==> config.mk <==
export PLATFORM = ihp-sg13g2
export DESIGN_NAME = dcache_tag_ctrl_flat
export DESIGN_NICKNAME = d
export VERILOG_FILES = /design/src/rtl/dcache_tag_ctrl_if.sv /design/src/rtl/dcache_tag_ctrl.sv /design/src/flat_wrapper.sv
export SDC_FILE = /design/constraint.sdc
export NUM_CORES = 1
export LEC_CHECK = 0
export BUFFER_PORTS_ARGS = -buffer_cell sg13g2_buf_2
export CAP_MARGIN = 10
export CORE_ASPECT_RATIO = 0.8
export CORE_UTILIZATION = 60
export CTS_CLUSTER_SIZE = 8
export DETAILED_ROUTE_END_ITERATION = 8
export PLACE_DENSITY_LB_ADDON = 0.25
export SYNTH_ARGS = -nofsm -noshare
export SYNTH_HDL_FRONTEND = slang
export SYNTH_SLANG_ARGS = --single-unit
==> constraint.sdc <==
create_clock -name clock -period 1.76 [get_ports clock]
set_clock_uncertainty 0.05 [all_clocks]
set_input_delay 0.176 -clock clock [delete_from_list [all_inputs] [get_ports clock]]
set_output_delay 0.176 -clock clock [all_outputs]
set_load 0.005 [all_outputs]
==> src/rtl/dcache_tag_ctrl_if.sv <==
// Bus bundle between the dcache tag controller and its peers (CPU request
// path, tag RAM, memory fill port). master = controller side, slave = peers.
interface dcache_tag_ctrl_if #(
  parameter int TAG_BITS   = 19,
  parameter int INDEX_BITS = 8
);
  logic                  req_valid;
  logic [31:0]           req_addr;
  logic                  req_ready;
  logic                  resp_valid;
  logic                  resp_hit;
  logic                  fill_req;
  logic [31:0]           fill_addr;
  logic                  fill_done;
  logic                  tag_rden;
  logic [INDEX_BITS-1:0] tag_rdaddress;
  logic [TAG_BITS-1:0]   tag_q;
  logic                  tag_wren;
  logic [INDEX_BITS-1:0] tag_wraddress;
  logic [TAG_BITS-1:0]   tag_wdata;

  modport master (
    input  req_valid, req_addr, fill_done, tag_q,
    output req_ready, resp_valid, resp_hit, fill_req, fill_addr,
           tag_rden, tag_rdaddress, tag_wren, tag_wraddress, tag_wdata
  );

  modport slave (
    output req_valid, req_addr, fill_done, tag_q,
    input  req_ready, resp_valid, resp_hit, fill_req, fill_addr,
           tag_rden, tag_rdaddress, tag_wren, tag_wraddress, tag_wdata
  );
endinterface

==> src/rtl/dcache_tag_ctrl.sv <==
// Dcache tag lookup / miss-fill controller with local valid bits.
// Optional whole-cache flush is enabled by defining DCACHE_TAG_CTRL_FLUSH_EN.
module dcache_tag_ctrl #(
  parameter int TAG_BITS    = 19,
  parameter int INDEX_BITS  = 8,
  parameter int OFFSET_BITS = 5
) (
  input  logic            clock,
  input  logic            reset,
  dcache_tag_ctrl_if.master bus
`ifdef DCACHE_TAG_CTRL_FLUSH_EN
  ,
  input  logic            flush_req,
  output logic            flush_done
`endif
);
  localparam int NUM_ENTRIES = 1 << INDEX_BITS;

  typedef enum logic [2:0] {
    IDLE,
    LOOKUP,
    FILL,
    UPDATE
`ifdef DCACHE_TAG_CTRL_FLUSH_EN
    ,
    FLUSH
`endif
  } state_t;

  state_t                 state;
  state_t                 next_state;
  logic [TAG_BITS-1:0]    r_tag;
  logic [INDEX_BITS-1:0]  r_idx;
  logic [NUM_ENTRIES-1:0] valid_bits;
  logic [INDEX_BITS-1:0]  req_idx;
  logic [TAG_BITS-1:0]    req_tag;
  logic                   flush_go;
  logic                   accept;
  logic                   hit;
  logic [INDEX_BITS-1:0]  flush_cnt;
  logic                   flush_last;

  assign req_idx = bus.req_addr[OFFSET_BITS +: INDEX_BITS];
  assign req_tag = bus.req_addr[OFFSET_BITS+INDEX_BITS +: TAG_BITS];

`ifdef DCACHE_TAG_CTRL_FLUSH_EN
  assign flush_go   = (state == IDLE) && flush_req;
  assign flush_last = (state == FLUSH) && (flush_cnt == {INDEX_BITS{1'b1}});
`else
  assign flush_go   = 1'b0;
  assign flush_last = 1'b0;
`endif

  // A pending flush takes priority over a CPU request sitting in IDLE.
  assign accept = (state == IDLE) && bus.req_valid && !flush_go;
  assign hit    = valid_bits[r_idx] && (bus.tag_q == r_tag);

  always_ff @(posedge clock) begin
    if (reset) begin
      state <= IDLE;
    end else begin
      state <= next_state;
    end
  end

  always_ff @(posedge clock) begin
    if (reset) begin
      r_tag <= '0;
      r_idx <= '0;
    end else if (accept) begin
      r_tag <= req_tag;
      r_idx <= req_idx;
    end
  end

  // Valid bits are set by a completed fill and cleared by reset or flush.
  always_ff @(posedge clock) begin
    if (reset) begin
      valid_bits <= '0;
      flush_cnt  <= '0;
    end else begin
      if (state == UPDATE) begin
        valid_bits[r_idx] <= 1'b1;
      end
`ifdef DCACHE_TAG_CTRL_FLUSH_EN
      if (state == FLUSH) begin
        valid_bits[flush_cnt] <= 1'b0;
        flush_cnt             <= flush_cnt + 1'b1;
      end else begin
        flush_cnt <= '0;
      end
`endif
    end
  end

  always_comb begin
    next_state = state;
    case (state)
      IDLE: begin
        if (flush_go) begin
`ifdef DCACHE_TAG_CTRL_FLUSH_EN
          next_state = FLUSH;
`endif
        end else if (bus.req_valid) begin
          next_state = LOOKUP;
        end
      end
      LOOKUP:  next_state = hit ? IDLE : FILL;
      FILL:    next_state = bus.fill_done ? UPDATE : FILL;
      UPDATE:  next_state = IDLE;
`ifdef DCACHE_TAG_CTRL_FLUSH_EN
      FLUSH:   next_state = flush_last ? IDLE : FLUSH;
`endif
      default: next_state = IDLE;
    endcase
  end

  // All outputs are forced low while reset is asserted.
  always_comb begin
    bus.req_ready     = 1'b0;
    bus.resp_valid    = 1'b0;
    bus.resp_hit      = 1'b0;
    bus.fill_req      = 1'b0;
    bus.fill_addr     = {r_tag, r_idx, {OFFSET_BITS{1'b0}}};
    bus.tag_rden      = 1'b0;
    bus.tag_rdaddress = r_idx;
    bus.tag_wren      = 1'b0;
    bus.tag_wraddress = r_idx;
    bus.tag_wdata     = r_tag;
`ifdef DCACHE_TAG_CTRL_FLUSH_EN
    flush_done        = 1'b0;
`endif
    case (state)
      IDLE: begin
        bus.req_ready     = !flush_go;
        bus.tag_rden      = accept;
        bus.tag_rdaddress = req_idx;
      end
      LOOKUP: begin
        bus.resp_valid = 1'b1;
        bus.resp_hit   = hit;
      end
      FILL: begin
        bus.fill_req = 1'b1;
      end
      UPDATE: begin
        bus.tag_wren   = 1'b1;
        bus.resp_valid = 1'b1;
        bus.resp_hit   = 1'b1;
      end
`ifdef DCACHE_TAG_CTRL_FLUSH_EN
      FLUSH: begin
        bus.tag_wren      = 1'b1;
        bus.tag_wraddress = flush_cnt;
        bus.tag_wdata     = '0;
        flush_done        = flush_last;
      end
`endif
      default: ;
    endcase
    if (reset) begin
      bus.req_ready     = 1'b0;
      bus.resp_valid    = 1'b0;
      bus.resp_hit      = 1'b0;
      bus.fill_req      = 1'b0;
      bus.fill_addr     = '0;
      bus.tag_rden      = 1'b0;
      bus.tag_rdaddress = '0;
      bus.tag_wren      = 1'b0;
      bus.tag_wraddress = '0;
      bus.tag_wdata     = '0;
`ifdef DCACHE_TAG_CTRL_FLUSH_EN
      flush_done        = 1'b0;
`endif
    end
  end
endmodule

==> src/flat_wrapper.sv <==
// flat-port wrapper written by rule: the top's interface ports become plain ports
module dcache_tag_ctrl_flat 
#(
  parameter int TAG_BITS    = 19,
  parameter int INDEX_BITS  = 8,
  parameter int OFFSET_BITS = 5
)
  (clock, reset, bus_req_valid, bus_req_addr, bus_fill_done, bus_tag_q, bus_req_ready, bus_resp_valid, bus_resp_hit, bus_fill_req, bus_fill_addr, bus_tag_rden, bus_tag_rdaddress, bus_tag_wren, bus_tag_wraddress, bus_tag_wdata);
  dcache_tag_ctrl_if #(.TAG_BITS(TAG_BITS), .INDEX_BITS(INDEX_BITS)) bus_i ();
  input  logic clock;
  input  logic reset;
  input wire logic [$bits(bus_i.req_valid)-1:0] bus_req_valid;
  input wire logic [$bits(bus_i.req_addr)-1:0] bus_req_addr;
  input wire logic [$bits(bus_i.fill_done)-1:0] bus_fill_done;
  input wire logic [$bits(bus_i.tag_q)-1:0] bus_tag_q;
  output wire logic [$bits(bus_i.req_ready)-1:0] bus_req_ready;
  output wire logic [$bits(bus_i.resp_valid)-1:0] bus_resp_valid;
  output wire logic [$bits(bus_i.resp_hit)-1:0] bus_resp_hit;
  output wire logic [$bits(bus_i.fill_req)-1:0] bus_fill_req;
  output wire logic [$bits(bus_i.fill_addr)-1:0] bus_fill_addr;
  output wire logic [$bits(bus_i.tag_rden)-1:0] bus_tag_rden;
  output wire logic [$bits(bus_i.tag_rdaddress)-1:0] bus_tag_rdaddress;
  output wire logic [$bits(bus_i.tag_wren)-1:0] bus_tag_wren;
  output wire logic [$bits(bus_i.tag_wraddress)-1:0] bus_tag_wraddress;
  output wire logic [$bits(bus_i.tag_wdata)-1:0] bus_tag_wdata;
  assign bus_i.req_valid = bus_req_valid;
  assign bus_i.req_addr = bus_req_addr;
  assign bus_i.fill_done = bus_fill_done;
  assign bus_i.tag_q = bus_tag_q;
  assign bus_req_ready = bus_i.req_ready;
  assign bus_resp_valid = bus_i.resp_valid;
  assign bus_resp_hit = bus_i.resp_hit;
  assign bus_fill_req = bus_i.fill_req;
  assign bus_fill_addr = bus_i.fill_addr;
  assign bus_tag_rden = bus_i.tag_rden;
  assign bus_tag_rdaddress = bus_i.tag_rdaddress;
  assign bus_tag_wren = bus_i.tag_wren;
  assign bus_tag_wraddress = bus_i.tag_wraddress;
  assign bus_tag_wdata = bus_i.tag_wdata;
  dcache_tag_ctrl #(.TAG_BITS(TAG_BITS), .INDEX_BITS(INDEX_BITS), .OFFSET_BITS(OFFSET_BITS)) u_core (.clock(clock), .reset(reset), .bus(bus_i));
endmodule
# After elaboration in Yosys (flattened, before gate mapping)
# Cells that the tools add are included.
# totals
mem_bits_rw,0
romBits,0
wordCells,42
memories,0
register_bits,286
latchBits,0
# classes
bitwise,1
mux,25
shifts,0
magnitude_cmp,2
n_reduce_logical,5
add_sub_neg,0
div,0
n_mul,0
n_eq_ne,5
# ops
cell,count
OR 256 bit,1
two-way mux 32 bit,1
two-way mux 8 bit,3
== test 19 bit,1
two-way mux 19 bit,1
two-way mux 1 bit,14
"< comparator 8 x 9 -> 1 bit, second input constant",1
one-hot mux 3 bit (3 select lines),1
binary-select mux 1 bit (select 8 bit),1
demux 1 bit (select 8 bit),1
">= comparator 8 x 1 -> 1 bit, second input constant",1
"== test 3 x 2 -> 1 bit, second input constant",2
"== test 3 x 1 -> 1 bit, second input constant",1
logical AND 1 bit,3
logical NOT 3 bit,1
two-way mux 3 bit,1
two-way mux 2 bit,1
"!= test 2 bit, second input constant",1
one-hot mux 1 bit (2 select lines),1
OR reduction 2 bit,1

# Logic depth before layout (Yosys ltp)
# Gate-level depths: netlist (run 1).
# depth
depth_word,5
mapped_depth,11
ltp_nobuf,7

# Worst setup path after synthesis (run 1)
# Ideal clock, no wire load.
# synth_path
path_kind,flip-flop to output port
from,register u_core.r_idx[1]
to,output port bus_resp_hit
path_buffers,3
t_arrival_ns,1.200
path_stages_with_launch,11
setup_slack_ns,0.334
cell_sequence,dfrbpq_1 buf_8 buf_16 buf_16 mux2_1 o21ai_1 nor4_1 or4_1 a22oi_1 and4_1 a221oi_1
# synth_via
elab_chain_len,5
# synth_rtl
element,line_no,text
from (decl),dcache_tag_ctrl.sv:33,logic [INDEX_BITS-1:0] r_idx;
from (signal assigned),dcache_tag_ctrl.sv:72,r_idx <= req_idx;
binary-select mux 1 bit (select 8 bit),dcache_tag_ctrl.sv:56,assign hit = valid_bits[r_idx] && (bus.tag_q == r_tag);
two-way mux 1 bit (implied by the code),dcache_tag_ctrl.sv:56,
logical AND 1 bit,dcache_tag_ctrl.sv:56,
one-hot mux 1 bit (2 select lines),dcache_tag_ctrl.sv:133,case (state)
two-way mux 1 bit,dcache_tag_ctrl.sv:161,if (reset) begin
to (decl),flat_wrapper.sv:18,output wire logic [$bits(bus_i.resp_hit)-1:0] bus_resp_hit;
# No other way between the ends. The select of a mux whose other input is x is not followed.

# Final worst setup path (run 1)
# Same ends and word-level chain as after synthesis.

==> impl_metrics.py, run 1 <==
metrics = {
    "timing": {
        "drv_fanout": 0,
        "worst_pin_slew_ns": 0.377,
        "finalSetupViolCount": 2,
        "hold_viol": 0,
        "slew_headroom_pct": 85.0,
        "grt_setup_unrepaired": "yes",
        "maxSlewViolCount": 0,
        "min_period_over_period_pct": 125,
        "max_freq_mhz": 456,
        "fin_crit_ns": 2.19,
        "fin_ws_ns": -0.432,
    },
    "global_route": {
        "grt_overflow": 0,
        "grt.total_usage_pct": 12.9,
        "grt_pass1_vias": 12600,
        "antenna_found_initial": 0,
        "grt_start_max_net_pins": 9,
        "grt_pass1_wl_um": 90400,
    },
    "placement": {
        "dp_hpwl_um": 44400,
        "gp_congestion": 0.548,
        "port_buffers": 117,
        "pre_cts_slack_ns": -0.148,
    },
    "critical_path": {
        "worstPathArrival_ns": 1.97,
        "crit_type": "reg2out",
        "critPathLaunchType": "flip-flop",
        "worstPathCellList": "buf_8 > buf_16 > mux4_1 > mux2_1 > a22oi_1 > nand3_1 > a22oi_1 > and3_1 > a221oi_1 > buf_2",
        "crit_path_frequent_cell": "a22oi_1",
        "cp-end-kind": "output port",
        "cp_max_fo": 5,
        "slowest_stage": "mux4_1",
        "slowest_delay_ns": 0.21,
        "required_ns": 1.53,
    },
    "min_path": {
        "hold_path.class": "in2reg",
    },
    "synth": {
        "yosysTopAreaCellShare_pct": 53.0,
        "synth_area_um2": 26400,
        "synth_simple_gate_area_share_pct": 17.6,
        "synthMuxAreaShare_pct": 8.66,
        "synth_compound_area_share_pct": 11.6,
        "synth_xor_area_share_pct": 1.05,
        "synthDistinctLibCells": 39,
        "yosys_warnings": 1,
        "syn_inst": 1488,
        "synth_comb_area_leader": "simple AND/OR/NAND/NOR gates",
        "ys_ff_latch": 285,
        "synth.avg_cell_area_um2": 17.7,
        "synth-main-ff-cell": "dfrbpq_1",
        "yosysTopAreaCell": "dfrbpq_1",
        "ys_top_cells_by_area": "dfrbpq_1 (53%), a21oi_1 (8.9%), nor2_1 (8.5%), mux2_1 (4.6%), mux4_1 (4.0%)",
        "synth_seq_area_share_pct": 53.0,
    },
    "clock_network": {
        "clockRootBuffer": "buf_8",
        "clkTransAtPathRegs_ns": 0.03,
        "clock_path_buffers": 3,
        "clock_latency_ns": 0.31,
        "cts_num_sinks": 285,
        "cts_tree": "done",
        "cts_buffers": 45,
        "htreeDepth": 3,
    },
    "detailed_routing": {
        "drc": 0,
        "dr.pass1.iters": 5,
        "dr_wl_metal4_um": 3100,
        "metal2_length_um": 30500,
        "wl_um": 59600,
        "vias_per_cell": 6.02,
        "num_vias": 12500,
        "metal3_length_um": 25900,
        "drt_iter0_drc": 883,
        "wl_per_cell_um": 28.6,
        "ant_nets": 0,
    },
    "final_layout": {
        "area_delta_synth_final_pct": 25.1,
        "drive_gt1_share_pct": 15.1,
        "n_antenna_cell": 0,
        "utilization_pct": 76.2,
        "fin_nets": 2134,
    },
    "floorplanning": {
        "die-width_um": 269,
        "die_h_um": 222,
        "taps": 0,
        "rows": 49,
        "die_area_um2": 59900,
        "pin_count": 128,
        "initial_core_util_pct": 60.9,
        "fp.coreArea_um2": 43300,
    },
    "pwr": {
        "ir_drop_mv": 5.92,
        "power_mw": 16.2,
        "p_leak_nw": 873,
        "p_per_area_nw_per_um2": 492,
    },
    "run": {
        "max_cap_viol_count": 0,
    },
    "outcome": {
        "violations": "negative setup slack",
        "status": "complete, but fails checks",
    },
}
[what timing repair did]
item                       CTS  global route
resized for setup            7            15
setup endpoints to repair    4            40
setup buffers               68            10
hold buffers                26             0
hold endpoints to repair    25             0
pin swaps                    9             9
[metal layers]
| layer | vias to the layer above | track usage [%] | part of all wire [%] |
|---|---|---|---|
| Metal4 | 10 | 0.272 | 5.2 |
| Metal2 | 5862 | 32.7 | 51 |
| Metal1 | 6152 | - | - |
| Metal3 | 500 | 20.2 | 43 |
| Metal5 | - | 0 | 0.099 |
[synth_stat cells, drive strengths merged, types with 13 or more instances]
library cell and instances:
nor4 17, o21ai 17, mux4 28, buf 156, nand3 21, mux2 67
nor2b 14, nand2 45, a22oi 35, nand2b 50, a21oi 268, dfrbpq 285
nor2 339, nand4 14, nor3 13, and2 15, inv 58
[power breakdown]
part	switching [mW]	internal, mW
combinational	0.855	0.786
clock	1.95	3.71
sequential	0.0497	8.87
total	2.85	13.4
[flip-flops by register name, summed over array words and instances, names as in the netlist]
signal / count
u_core.r_idx: 8
u_core.valid_bits: 256
u_core.state: 2
u_core.r_tag: 19
[stage by stage]
| stage | TNS [ns] | area, µm² | hold WS (ns) | std cells |
|---|---|---|---|---|
| 6_report | -0.509 | 33000 | 0.0309 | 2082 |
| 5_1_grt | -0.689 | 33000 | 0.0157 | 2082 |
| 3_3_place_gp | -0.145 | 30300 | 0.220 | 1993 |
| 2_1_floorplan | 0 | 28500 | 0.211 | 1776 |
| 3_5_place_dp | -0.148 | 30300 | 0.223 | 1994 |
| 4_1_cts | -0.766 | 32900 | 0.0102 | 2079 |
[kinds of logic (layout without fill, tap and decap cells)]
kind of cell / after synthesis / after routing
mux: 95 / 95
other cells: 2 / 290
simple gates: 550 / 550
compound gates: 323 / 323
flops: 285 / 285
xor+xnor: 19 / 19
buf+inv: 214 / 520
[worst paths after layout]
| kind | start | to | depth (start not counted) | slack (ns) |
|---|---|---|---|---|
| setup / recovery | u_core.r_idx[1]$_SDFFE_PP0P_ | bus_resp_hit | 10 | -0.43 |
| hold / removal | bus_req_addr[29] | u_core.r_tag[16]$_SDFFE_PP0P_ | 3 | 0.03 |
| setup reg to reg | u_core.r_idx[1]$_SDFFE_PP0P_ | u_core.state[1]$_SDFFE_PP0P_ | 11 | -0.08 |
| hold reg to reg | u_core.valid_bits[49]$_SDFFE_PP0P_ | u_core.valid_bits[49]$_SDFFE_PP0P_ | 2 | 0.23 |
[cells in the final DEF (no fill, tap or decap), drive strengths merged, types with 21 or more instances in the layout]
cell         instances
dlygate4sd3         26
mux2                67
a21oi              268
dfrbpq             285
tiehi              285
inv                 58
nand2               45
nand3               21
nand2b              50
mux4                28
buf                436
nor2               339
a22oi               35
[critical path, delay by kind of cell, from the launching register on]
kind | cells | cell delay [ns]
and+or+nand+nor | 2 | 0.36
muxes | 2 | 0.36
buffers and inverters | 3 | 0.28
DFF | 1 | 0.20
AOI/OAI and AO/OA | 3 | 0.46
[layout make-up]
type	count	area (µm²)
inverters	58	316
tie cells	290	2100
repair buffers	412	4210
multi-input cells	987	10300
clock buffers	50	2050
fillers	1772	10300
flip-flops and latches	285	14000
Note: power is estimated with default switching activity, not from simulation.
==> run 2, diff against run 1 <==
SETUP_SLACK_MARGIN = 0.1   (was unset)
==> impl_metrics.py, run 2 (synthesized netlist as in run 1, its figures left out) <==
metrics = {
    "timing": {
        "fin_tns_setup_ns": -0.941,
        "grt_setup_unrepaired": "yes",
        "fin_crit_ns": 2.25,
        "drv_fanout": 0,
        "slew_headroom_pct": 85.3,
        "finalSetupViolCount": 2,
        "maxSlewViolCount": 0,
        "worst_pin_slew_ns": 0.367,
        "max_freq_mhz": 445,
        "fin_ws_ns": -0.489,
        "hold_viol": 0,
        "min_period_over_period_pct": 128,
    },
    "final_layout": {
        "top_register": "u_core.valid_bits",
        "final_cell_mix": "nor2_1 (307), tiehi (285), dfrbpq_1 (283)",
        "ff_latch_area_um2": 14000,
        "n_antenna_cell": 0,
        "final_common_cell": "nor2_1",
        "largest_reg_flops": 256,
        "drive_gt1_share_pct": 16.0,
        "area_delta_synth_final_pct": 25.7,
        "multi_input_area_um2": 10300,
        "fin_nets": 2145,
        "fillers": 1755,
        "utilization_pct": 76.6,
        "reg.largest.list": "u_core.valid_bits x256, u_core.r_tag x19, u_core.r_idx x8",
    },
    "detailed_routing": {
        "vias_per_cell": 5.99,
        "drt_iter0_drc": 864,
        "wl_per_cell_um": 28.7,
        "num_vias": 12500,
        "drc": 0,
        "ant_nets": 0,
        "wl_um": 60000,
        "dr.pass1.iters": 5,
    },
    "pwr": {
        "p_per_area_nw_per_um2": 489,
        "power_mw": 16.2,
        "ir_drop_mv": 5.91,
        "p_leak_nw": 869,
    },
    "global_route": {
        "metal2_usage_pct": 32.9,
        "grt_start_max_net_pins": 9,
        "grt_overflow": 0,
        "grt.total_usage_pct": 13.0,
        "top_usage_layer": "Metal2",
        "antenna_found_initial": 0,
        "use_metal3_pct": 20.2,
        "grt_pass1_wl_um": 90600,
        "grt_pass1_vias": 12600,
        "use_metal4_pct": 0.272,
    },
    "critical_path": {
        "crit_type": "reg2reg",
        "worstPathArrival_ns": 2.38,
        "r2r_start": "u_core.r_idx[1]$_SDFFE_PP0P_",
        "cp_max_fo": 5,
        "r2r-end": "u_core.state[1]$_SDFFE_PP0P_",
        "cp-end-kind": "flip-flop",
        "critPathLaunchType": "flip-flop",
        "reg2reg_depth": 17,
        "r2r_slack_ns": -0.49,
        "required_ns": 1.89,
    },
    "clock_network": {
        "cts_tree": "done",
        "htreeDepth": 3,
        "cts_buffers": 45,
        "clockRootBuffer": "buf_8",
        "cts_num_sinks": 285,
        "clock_latency_ns": 0.31,
        "clkTransAtPathRegs_ns": 0.03,
        "clock_path_buffers": 3,
    },
    "min_path": {
        "hold_path.class": "in2reg",
        "worstHoldStart": "bus_req_addr[9]",
        "hold_depth": 3,
        "min_to": "u_core.r_idx[4]$_SDFFE_PP0P_",
    },
    "floorplanning": {
        "die_area_um2": 59900,
        "rows": 49,
        "taps": 0,
        "pin_count": 128,
        "die_h_um": 222,
        "initial_core_util_pct": 60.9,
        "fp.coreArea_um2": 43300,
        "die-width_um": 269,
    },
    "placement": {
        "gp_congestion": 0.548,
        "dp_hpwl_um": 44400,
        "port_buffers": 117,
    },
    "run": {
        "max_cap_viol_count": 0,
    },
    "outcome": {
        "violations": "negative setup slack",
        "status": "complete, but fails checks",
    },
}
run 2: per-stage QoR:
| stage | area (µm²) | setup slack (ns) | hold slack, ns | cells |
|---|---|---|---|---|
| 5_1_grt | 33100 | -0.575 | 0.0161 | 2093 |
| 4_1_cts | 32900 | -0.433 | 0.0102 | 2085 |
| 2_1_floorplan | 28500 | 0.334 | 0.211 | 1776 |
| 6_report | 33100 | -0.489 | 0.0331 | 2093 |
| 3_5_place_dp | 30300 | -0.148 | 0.223 | 1994 |
| 3_3_place_gp | 30300 | -0.145 | 0.220 | 1993 |
run 2: power by group:
group	switching [mW]	total (mW)	internal [mW]
logic	0.857	1.65	0.788
registers	0.0500	8.92	8.87
clock network	1.95	5.65	3.71
total	2.85	16.2	13.4
run 2: final cells by class:
class | instances | share of cell area (%)
flip-flops and latches | 285 | 42.1
multi-input cells | 987 | 31.2
repair buffers | 423 | 13.2
tie cells | 290 | 6.35
clock buffers | 50 | 6.19
inverters | 58 | 0.952
run 2: worst max-delay path by stage:
| stage | slack (ns) | start | end | depth (start not counted) |
|---|---|---|---|---|
| floorplan | 0.33 | u_core.r_idx[1]$_SDFFE_PP0P_ | bus_resp_hit | 10 |
| global placement | -0.14 | u_core.r_idx[0]$_SDFFE_PP0P_ | bus_resp_hit | 10 |
| detailed placement | -0.15 | u_core.r_idx[4]$_SDFFE_PP0P_ | bus_resp_hit | 10 |
| CTS | -0.43 | u_core.r_idx[1]$_SDFFE_PP0P_ | bus_resp_hit | 10 |
| global route | -0.58 | u_core.r_idx[1]$_SDFFE_PP0P_ | u_core.state[1]$_SDFFE_PP0P_ | 17 |
| finish | -0.49 | u_core.r_idx[1]$_SDFFE_PP0P_ | u_core.state[1]$_SDFFE_PP0P_ | 17 |
run 2: worst max-delay path, cell delays in order (launching register included):
cell      delay, ns
dfrbpq_2       0.20
buf_8          0.09
buf_16         0.08
mux4_1         0.21
mux2_1         0.15
a22oi_1        0.15
nand3_1        0.18
a22oi_1        0.19
buf_1          0.12
buf_1          0.07
buf_2          0.07
buf_1          0.07
buf_1          0.07
buf_1          0.06
buf_1          0.07
buf_1          0.07
nand4_1        0.14
a21oi_1        0.09
run 2: layer usage:
layer   wire length [µm]  vias up
Metal4              3120        0
Metal3             26000      472
Metal2             30900     5890
Metal1                 -     6182
Metal5                 0        -
run 2: timing repair:
| action | 4_1_cts | 5_1_grt |
|---|---|---|
| pin swaps | 10 | 9 |
| setup buffers | 15 | 8 |
| hold endpoints to repair | 25 | 0 |
| hold buffers | 26 | 0 |
| cloned | 0 | 0 |
| gates resized for setup | 8 | 32 |
| endpoints found under the setup margin | 41 | 156 |
